### config.mk
export PLATFORM = asap7
export DESIGN_NAME = dmem_responder
export DESIGN_NICKNAME = d
export VERILOG_FILES = /design/src/rtl/cpu_types_pkg.sv /design/src/rtl/dmem_responder_pkg.sv /design/src/rtl/dmem_word_array.sv /design/src/rtl/dmem_responder.sv
export SDC_FILE = /design/constraint.sdc
export NUM_CORES = 2
export LEC_CHECK = 0
export ABC_CLOCK_PERIOD_IN_PS = 1442
export BUFFER_PORTS_ARGS = -buffer_cell BUFx2_ASAP7_75t_R
export CORE_UTILIZATION = 55
export CORNER = WC
export CTS_CLUSTER_SIZE = 8
export DETAILED_ROUTE_END_ITERATION = 8
export GPL_ROUTABILITY_DRIVEN = 0
export PLACE_DENSITY = 0.84
export SYNTH_ARGS = -nofsm -noshare
export SYNTH_HDL_FRONTEND = slang
export SYNTH_SLANG_ARGS = --single-unit
### constraint.sdc
# times in ps, capacitances in fF
create_clock -name CLK -period 1442 [get_ports CLK]
set_input_delay 216.3 -clock CLK [delete_from_list [all_inputs] [get_ports CLK]]
set_output_delay 216.3 -clock CLK [all_outputs]
set_load 1 [all_outputs]
### src/rtl/cpu_types_pkg.sv
// Datapath-wide scalar types shared across the CPU and its memory-side blocks.
package cpu_types_pkg;

    typedef logic [31:0] word_t;

endpackage : cpu_types_pkg

### src/rtl/dmem_responder_pkg.sv
// Shared types and constants for the fixed-latency data-memory responder.
package dmem_responder_pkg;

    typedef cpu_types_pkg::word_t word_t;

    localparam int LAT_W = 4;

    typedef logic [LAT_W-1:0] wcnt_t;

    typedef enum logic [1:0] {
        IDLE,
        WAIT,
        HIT
    } dmem_state_t;

endpackage : dmem_responder_pkg

### src/rtl/dmem_word_array.sv
// DEPTH x 32 local store: one write port, one registered read port, async clear to zero.
module dmem_word_array
    import dmem_responder_pkg::*;
#(
    parameter int DEPTH = 64,
    parameter int IDX_W = $clog2(DEPTH)
) (
    input  logic             clk,
    input  logic             rst_n,
    input  logic             we,
    input  logic [IDX_W-1:0] waddr,
    input  logic [31:0]      wdata,
    input  logic             re,
    input  logic [IDX_W-1:0] raddr,
    output logic [31:0]      rdata
);

    word_t mem [DEPTH];

    // NOTE: the store is cleared on reset, so it maps to flops rather than an SRAM macro; fine at this depth.
    always_ff @(posedge clk or negedge rst_n) begin
        if (!rst_n) begin
            for (int i = 0; i < DEPTH; i++) begin
                mem[i] <= '0;
            end
        end else if (we) begin
            // NOTE: non-blocking so every reader on this edge sees the pre-edge contents.
            mem[waddr] <= wdata;
        end
    end

    always_ff @(posedge clk or negedge rst_n) begin
        if (!rst_n) begin
            rdata <= '0;
        end else if (re) begin
            rdata <= mem[raddr];
        end
    end

endmodule : dmem_word_array

### src/rtl/dmem_responder.sv
// Fixed-latency data-memory responder: LAT wait states, then a one-cycle dhit.
// Define DMEM_STATS_EN to add the rd_count/wr_count completion counters.
module dmem_responder
    import dmem_responder_pkg::*;
#(
    parameter int LAT   = 2,
    parameter int DEPTH = 64
) (
    input  logic        CLK,
    input  logic        nRST,
    input  logic        dmemREN,
    input  logic        dmemWEN,
    input  logic [31:0] dmemaddr,
    input  logic [31:0] dmemstore,
    output logic        dhit,
`ifdef DMEM_STATS_EN
    output logic [31:0] rd_count,
    output logic [31:0] wr_count,
`endif
    output logic [31:0] dmemload
);

    localparam int    IDX_W     = $clog2(DEPTH);
    localparam wcnt_t WCNT_INIT = (LAT > 0) ? LAT_W'(LAT - 1) : '0;

    dmem_state_t      state, state_next;
    wcnt_t            wcnt, wcnt_next;
    logic             req;
    logic             commit;
    logic             commit_wr;
    logic             commit_rd;
    logic [IDX_W-1:0] idx;
    logic             unused_addr_bits;

    // Op and index are taken from the live inputs on the commit edge, so nothing
    // sampled at acceptance needs to be kept.
    assign req              = dmemREN | dmemWEN;
    assign idx              = dmemaddr[IDX_W+1:2];
    assign unused_addr_bits = ^{dmemaddr[31:IDX_W+2], dmemaddr[1:0]};

    always_ff @(posedge CLK or negedge nRST) begin
        if (!nRST) begin
            state <= IDLE;
            wcnt  <= '0;
        end else begin
            state <= state_next;
            wcnt  <= wcnt_next;
        end
    end

    always_comb begin
        // NOTE: defaults first so every path assigns every output and no latch is inferred.
        state_next = state;
        wcnt_next  = wcnt;
        commit     = 1'b0;
        unique case (state)
            IDLE: begin
                if (req) begin
                    if (LAT == 0) begin
                        state_next = HIT;
                        commit     = 1'b1;
                    end else begin
                        state_next = WAIT;
                        wcnt_next  = WCNT_INIT;
                    end
                end
            end
            WAIT: begin
                if (!req) begin
                    state_next = IDLE;
                end else if (wcnt == '0) begin
                    state_next = HIT;
                    commit     = 1'b1;
                end else begin
                    wcnt_next = wcnt - LAT_W'(1);
                end
            end
            HIT: begin
                state_next = IDLE;
            end
            default: begin
                state_next = IDLE;
            end
        endcase
    end

    // A commit implies a live request; write wins when both lines are high.
    assign commit_wr = commit & dmemWEN;
    assign commit_rd = commit & ~dmemWEN;
    assign dhit      = (state == HIT);

    dmem_word_array #(
        .DEPTH (DEPTH),
        .IDX_W (IDX_W)
    ) u_word_array (
        .clk   (CLK),
        .rst_n (nRST),
        .we    (commit_wr),
        .waddr (idx),
        .wdata (dmemstore),
        .re    (commit_rd),
        .raddr (idx),
        .rdata (dmemload)
    );

`ifdef DMEM_STATS_EN
    always_ff @(posedge CLK or negedge nRST) begin
        if (!nRST) begin
            rd_count <= '0;
            wr_count <= '0;
        end else begin
            if (commit_rd) rd_count <= rd_count + 32'd1;
            if (commit_wr) wr_count <= wr_count + 32'd1;
        end
    end
`endif

endmodule : dmem_responder
-- Yosys cells after proc, flatten, opt, wreduce, memory -nomap -nowiden
Cells that the tools add are included.
- bits in registers: 2086
- bits of input ports: 68
- output and inout port bits: 33
- word-level logic and storage cells: 104
- $add $sub $neg: 1
- magnitude comparators: 2
- eq/ne operators: 6
- mux-type cells: 17
- bitwise logic cells: 5
- reduce and logical (&&, ||, !) cells: 6
- operators with widths (kind ; count):
    bitwise mux 2048 bit ; 1
    binary-select mux 32 bit (select 6 bit) ; 1
    demux 32 bit (select 6 bit) ; 1
    two-way mux 32 bit ; 3
    two-way mux 4 bit ; 3
    one-hot mux 4 bit (2 select lines) ; 1
    >= comparator 7 bit, second input constant ; 1
    < comparator 7 x 1 -> 1 bit, second input constant ; 1
    NOT 6 -> 7 bit ; 1
    two-way mux 2 bit ; 3
    != test 2 bit, second input constant ; 3
    zero test 4 bit ; 1
    one-hot mux 2 bit (2 select lines) ; 1
    AND reduction 4 bit ; 1
    subtractor 4 x 1 -> 4 bit, second input constant ; 1
    two-way mux 1 bit ; 3
    != test 3 bit, second input constant ; 1
    bitwise AND 1 bit ; 2
    equality test 2 x 1 -> 1 bit, second input constant ; 1
    equality test 2 bit, second input constant ; 1
    zero test 2 bit ; 1
    AND reduction 2 bit ; 1
    nonzero test 2 bit ; 1
    logical AND 1 bit ; 1
    2 further kinds ; 2

-- Longest topological paths before layout
- word-level depth: 6
- mapped depth: 10
- depth with buffers taken out: 6

-- Modules after synthesis
From an unflattened synthesis, not the netlist that was laid out.
- cell total of the unflattened synthesis: 11224
- area, all modules: 1582.032 um2
- by module, submodules not included (module ; instances ; cells an instance ; area an instance (um2)):
    dmem_word_array ; 1 ; 11187 ; 1576.958
    dmem_responder ; 1 ; 37 ; 5.074

-- Worst setup path before layout
No wires, ideal clock.
- path kind: input-to-reg
- start: input port dmemaddr[2]
- end: register u_word_array.rdata[8]
- setup time: 34.7 ps
- data arrival time: 585.6 ps
- setup slack: 821.8 ps
- stages: 9
- path through: BUFx6f -> OR2x2 -> BUFx3 -> BUFx4f -> OA33x2 -> OA211x2 -> OA211x2 -> AOI211x1 -> OA31x2
- cells in the longest elaborated chain, start to end: 4
- ends and longest elaborated chain (item ; line ; source):
    start: declaration ; dmem_responder.sv:13 ; input logic [31:0] dmemaddr,
    NOT 6 -> 7 bit (implied by the code) ; dmem_word_array.sv:36 ; rdata <= mem[raddr];
    binary-select mux 32 bit (select 6 bit) ; dmem_word_array.sv:36 ;
    two-way mux 32 bit (implied by the code) (2 in series) ; dmem_word_array.sv:36 ;
    end signal: assignment ; dmem_word_array.sv:36 ;
    end: declaration ; dmem_word_array.sv:15 ; output logic [31:0] rdata
Every way passes these cells. The select of a mux whose other input is x is not followed.
A chain may end at the register's enable or synchronous reset.

-- Final worst setup path
- start: register state[0]
- end: register u_word_array.mem[684] in the netlist's numbering
- cells in the longest elaborated chain, start to end: 3
- ends and longest elaborated chain (item ; line ; source):
    start: declaration ; dmem_responder.sv:26 ; dmem_state_t state, state_next;
    start signal: assignment ; dmem_responder.sv:46 ; state <= state_next;
    equality test 2 x 1 -> 1 bit ; dmem_responder.sv:56 ; unique case (state)
    two-way mux 1 bit ; dmem_responder.sv:56 ;
    bitwise AND 1 bit ; dmem_responder.sv:88 ; assign commit_wr = commit & dmemWEN;
    end signal: indexed assignment ; dmem_word_array.sv:28 ; mem[waddr] <= wdata;
    end: declaration ; dmem_word_array.sv:18 ; word_t mem [DEPTH];
Every way passes these cells.

==> metrics.txt <==
# TYPE chip_impl_metric gauge
chip_impl_metric{name="static-leakage-power",unit="nW"} 18000
chip_impl_metric{name="crit_buf_inv",unit=""} 3
chip_impl_metric{name="maxSlewHeadroom",unit=""} -0.00206
chip_impl_info{name="crit_path_max_delay_cell_type",value="AND3x1"} 1
chip_impl_metric{name="p_sw",unit="mW"} 1.22
chip_impl_metric{name="timing.final.max_slew_violations",unit=""} 4
chip_impl_metric{name="gr_ovfl_total",unit=""} 0
chip_impl_metric{name="die_w",unit="µm"} 55.0
chip_impl_metric{name="synth_simple_gate_area_frac",unit=""} 0.180
chip_impl_metric{name="h-tree-depth",unit=""} 5
chip_impl_metric{name="synth.yosys.warnings",unit=""} 1
chip_impl_metric{name="cts_sinks",unit=""} 2086
chip_impl_metric{name="critical_path_arrival",unit="ps"} 1075
chip_impl_metric{name="synth-async-reset-ratio",unit=""} 1.00
chip_impl_metric{name="cell_count_after_synthesis",unit=""} 10200
chip_impl_info{name="tritoncts",value="done"} 1
chip_impl_metric{name="layout-drive-gt1-share",unit=""} 0.131
chip_impl_metric{name="finish.net_count",unit=""} 11900
chip_impl_metric{name="clockBufferDepth",unit=""} 4
chip_impl_metric{name="worst_slew_pin_slew",unit="ps"} 321
chip_impl_metric{name="timing.max_cap.violations",unit=""} 0
chip_impl_metric{name="synth_xor_xnor_area_share",unit=""} 0
chip_impl_metric{name="floorplan.rows",unit=""} 195
chip_impl_metric{name="wl_per_cell",unit="µm"} 3.70
chip_impl_metric{name="required",unit="ps"} 1592
chip_impl_metric{name="cts.clk_slew.worst_paths",unit="ps"} 15
chip_impl_info{name="violations_in_the_final_reports",value="slew limit"} 1
chip_impl_metric{name="finalSetupTns",unit="ps"} 0
chip_impl_metric{name="m2_length",unit="µm"} 10600
chip_impl_metric{name="timing.critical_path.fanout_max",unit=""} 52
chip_impl_metric{name="placeable_core_region",unit="µm²"} 2790
chip_impl_info{name="cp_cell_sequence",value="INVx1 -> AND4x2 -> BUFx3 -> AND3x1 -> BUFx5 -> NOR2x1 -> AO21x1"} 1
chip_impl_metric{name="routed_via_density",unit=""} 9.06
chip_impl_metric{name="area_growth",unit="%"} 12.3
chip_impl_metric{name="fp.dieArea",unit="µm²"} 3020
chip_impl_info{name="worst_setup_ep_type",value="flop"} 1
chip_impl_metric{name="internal_power",unit="mW"} 3.75
chip_impl_metric{name="starting_density",unit=""} 0.554
chip_impl_metric{name="syn_area",unit="µm²"} 1540
chip_impl_metric{name="clock_latency",unit="ps"} 176
chip_impl_metric{name="num_vias",unit=""} 113000
chip_impl_metric{name="share_of_the_clock_period_used_by_the_worst_path_after_layout",unit=""} 0.641
chip_impl_metric{name="globalRouteTotalUtil",unit=""} 0.178
chip_impl_info{name="cts_root_buf",value="BUFx16f"} 1
chip_impl_info{name="layout.cells.most_common_list",value="AO21x1, NOR2x1, DFFASRHQNx1, TIEHIx1, INVx1"} 1
chip_impl_metric{name="grt_first_pass_wirelength",unit="µm"} 65500
chip_impl_metric{name="synth.distinct_cells",unit=""} 50
chip_impl_metric{name="numCtsBuffers",unit=""} 302
chip_impl_info{name="synth_ff_type",value="DFFASRHQNx1"} 1
chip_impl_info{name="critical_path_class",value="reg2reg"} 1
chip_impl_info{name="cp_top_family",value="simple AND/OR/NAND/NOR gates"} 1
chip_impl_metric{name="layout_min_cycle_time",unit="ps"} 924
chip_impl_metric{name="hold_ws",unit="ps"} 61.1
chip_impl_metric{name="hold_violations",unit=""} 0
chip_impl_info{name="worst_setup_path_start_kind",value="flop"} 1
chip_impl_metric{name="worst_path_largest_cell_delay",unit="ps"} 151
chip_impl_metric{name="synth-compound-area-share",unit=""} 0.237
chip_impl_metric{name="remaining_drc_errors",unit=""} 0
chip_impl_info{name="hold_path_class",value="in2async"} 1
chip_impl_metric{name="grt_max_degree",unit=""} 90
chip_impl_metric{name="total_inserted_antenna_cells",unit=""} 0
chip_impl_metric{name="holdBufCountCts",unit=""} 0
chip_impl_info{name="synth_comb_area_leader",value="compound AO/OA/AOI/OAI gates"} 1
chip_impl_metric{name="p_seq_frac",unit=""} 0.379
chip_impl_info{name="layout.cells.most_common",value="AO21x1"} 1
chip_impl_info{name="grt_setup_unrepaired",value="false"} 1
chip_impl_metric{name="fmaxAchievable",unit="GHz"} 1.08
chip_impl_metric{name="grt_pass1_vias",unit=""} 100000
chip_impl_metric{name="power.share.combinational",unit=""} 0.172
chip_impl_metric{name="adder_cell_share_of_the_synthesized_area",unit=""} 0
chip_impl_metric{name="drt-initial-drc-count",unit=""} 3996
chip_impl_metric{name="yosysSeqAreaShare",unit=""} 0.513
chip_impl_metric{name="ios",unit=""} 101
chip_impl_metric{name="dp.final_hpwl",unit="µm"} 27200
chip_impl_metric{name="wl_m4",unit="µm"} 10600
chip_impl_metric{name="ant_nets",unit=""} 0
chip_impl_metric{name="power_switching_share",unit=""} 0.245
chip_impl_metric{name="report.final.setup_viol",unit=""} 0
chip_impl_metric{name="first_pass_iters",unit=""} 6
chip_impl_metric{name="syn_avg_cell_area",unit="µm²"} 0.152
chip_impl_metric{name="yosys_register_bits",unit=""} 2086
chip_impl_info{name="outcome",value="complete, but fails checks"} 1
chip_impl_metric{name="die-height",unit="µm"} 55.0
chip_impl_metric{name="route.final.wire_length",unit="µm"} 46200
chip_impl_metric{name="cts_resized",unit=""} 0
chip_impl_metric{name="port-buffer-count",unit=""} 74
chip_impl_metric{name="clock_power_share",unit=""} 0.449
chip_impl_metric{name="route.m3.wl",unit="µm"} 22400
chip_impl_metric{name="power_per_cell_area",unit="nW/µm²"} 2880
chip_impl_metric{name="post_cts.repair.setup_buffers",unit=""} 0
chip_impl_metric{name="final.setup_skew",unit="ps"} 16.8
chip_impl_metric{name="peakVddDrop",unit="mV"} 1.50
-- area by class of cell --
cell class	instances	area, µm²
timing repair buffer	380	35.4
sequential	2086	791
tie	2086	91.2
multi-input combinational	6584	643
tap	587	17.1
inverter	433	19.2
fill	11500	1050
clock buffer	308	131
clock inverter	16	3.85
-- state kept, by name, indices dropped and copies added, names as in the netlist --
| register | flops |
|---|---|
| state | 2 |
| u_word_array.rdata | 32 |
| wcnt | 4 |
| u_word_array.mem | 2048 |
-- routing by layer --
layer / vias to the layer above / share of wire / global-route usage
M7: - / 0.0022 / 0.00278
M6: 24 / 0.0029 / 0.00115
M5: 113 / 0.053 / 0.0560
M4: 1751 / 0.23 / 0.0828
M3: 14600 / 0.48 / 0.366
M2: 60900 / 0.23 / 0.374
M1: 35700 / - / -
-- cell usage after synthesis, types with 92 or more instances --
master / number / area share
BUFx2: 708 / 0.033
OA21x2: 92 / 0.0061
OR4x1: 126 / 0.0083
INVx1: 430 / 0.012
OA211x2: 155 / 0.012
AND2x2: 249 / 0.014
NAND2x1: 201 / 0.011
BUFx3: 241 / 0.014
AND3x1: 106 / 0.0060
AO221x1: 119 / 0.011
DFFASRHQNx1: 2086 / 0.51
OR3x1: 204 / 0.012
OAI22x1: 284 / 0.027
NOR2x1: 2137 / 0.12
AO21x1: 2293 / 0.13
-- worst register-to-register path, stage delays in order (launching register included) --
cell	delay (ps)
DFFASRHQNx1	124
INVx1	50
AND4x2	124
BUFx3	151
AND3x1	167
BUFx5	147
NOR2x1	98
AO21x1	43
-- power by group through the flow --
stage	clock, mW	sequential (mW)	combinational (mW)
3_5_place_dp	0	1.91	0.833
2_1_floorplan	0	1.88	0.714
3_3_place_gp	0	1.90	0.818
6_report	2.24	1.89	0.859
5_1_grt	2.28	1.90	0.889
4_1_cts	2.23	1.89	0.842
-- path summary, 6_finish.rpt --
kind                                 startpoint                                 end  slack, ps  cells past startpoint
min in group CLK                   dmemstore[4]  u_word_array.mem[1252]$_DFFE_PN0P_         83                      2
setup reg to reg           state[0]$_DFFE_PN0P_   u_word_array.mem[684]$_DFFE_PN0P_        518                      7
hold reg to reg             wcnt[3]$_DFFE_PN0P_                 wcnt[3]$_DFFE_PN0P_        103                      1
max in group asynchronous                  nRST  u_word_array.mem[1319]$_DFFE_PN0P_        977                      3
hold / removal                             nRST  u_word_array.mem[1439]$_DFFE_PN0P_         61                      1
setup / recovery           state[0]$_DFFE_PN0P_   u_word_array.mem[684]$_DFFE_PN0P_        518                      7
-- through the flow --
| step | setup WS [ps] | cells | instance area, µm² | utilization | power, mW |
|---|---|---|---|---|---|
| floorplan | 822 | 12300 | 1630 | - | 2.59 |
| global placement | 424 | 12200 | 1600 | 0.573 | 2.72 |
| detailed placement | 432 | 12200 | 1600 | 0.573 | 2.74 |
| CTS | 572 | 12500 | 1730 | 0.622 | 4.96 |
| global route | 522 | 12500 | 1730 | 0.622 | 5.08 |
| finish | 518 | 12500 | 1730 | 0.622 | 4.99 |
-- cell families (layout without fill, tap and decap cells) --
family / Yosys count / after routing
AO/OA/AOI/OAI: 3457 / 3457
buffers and inverters: 1500 / 1137
flip-flops: 2086 / 2086
other: 1 / 2086
AND/OR/NAND/NOR: 3127 / 3127
(Power assumes the default switching activity.)
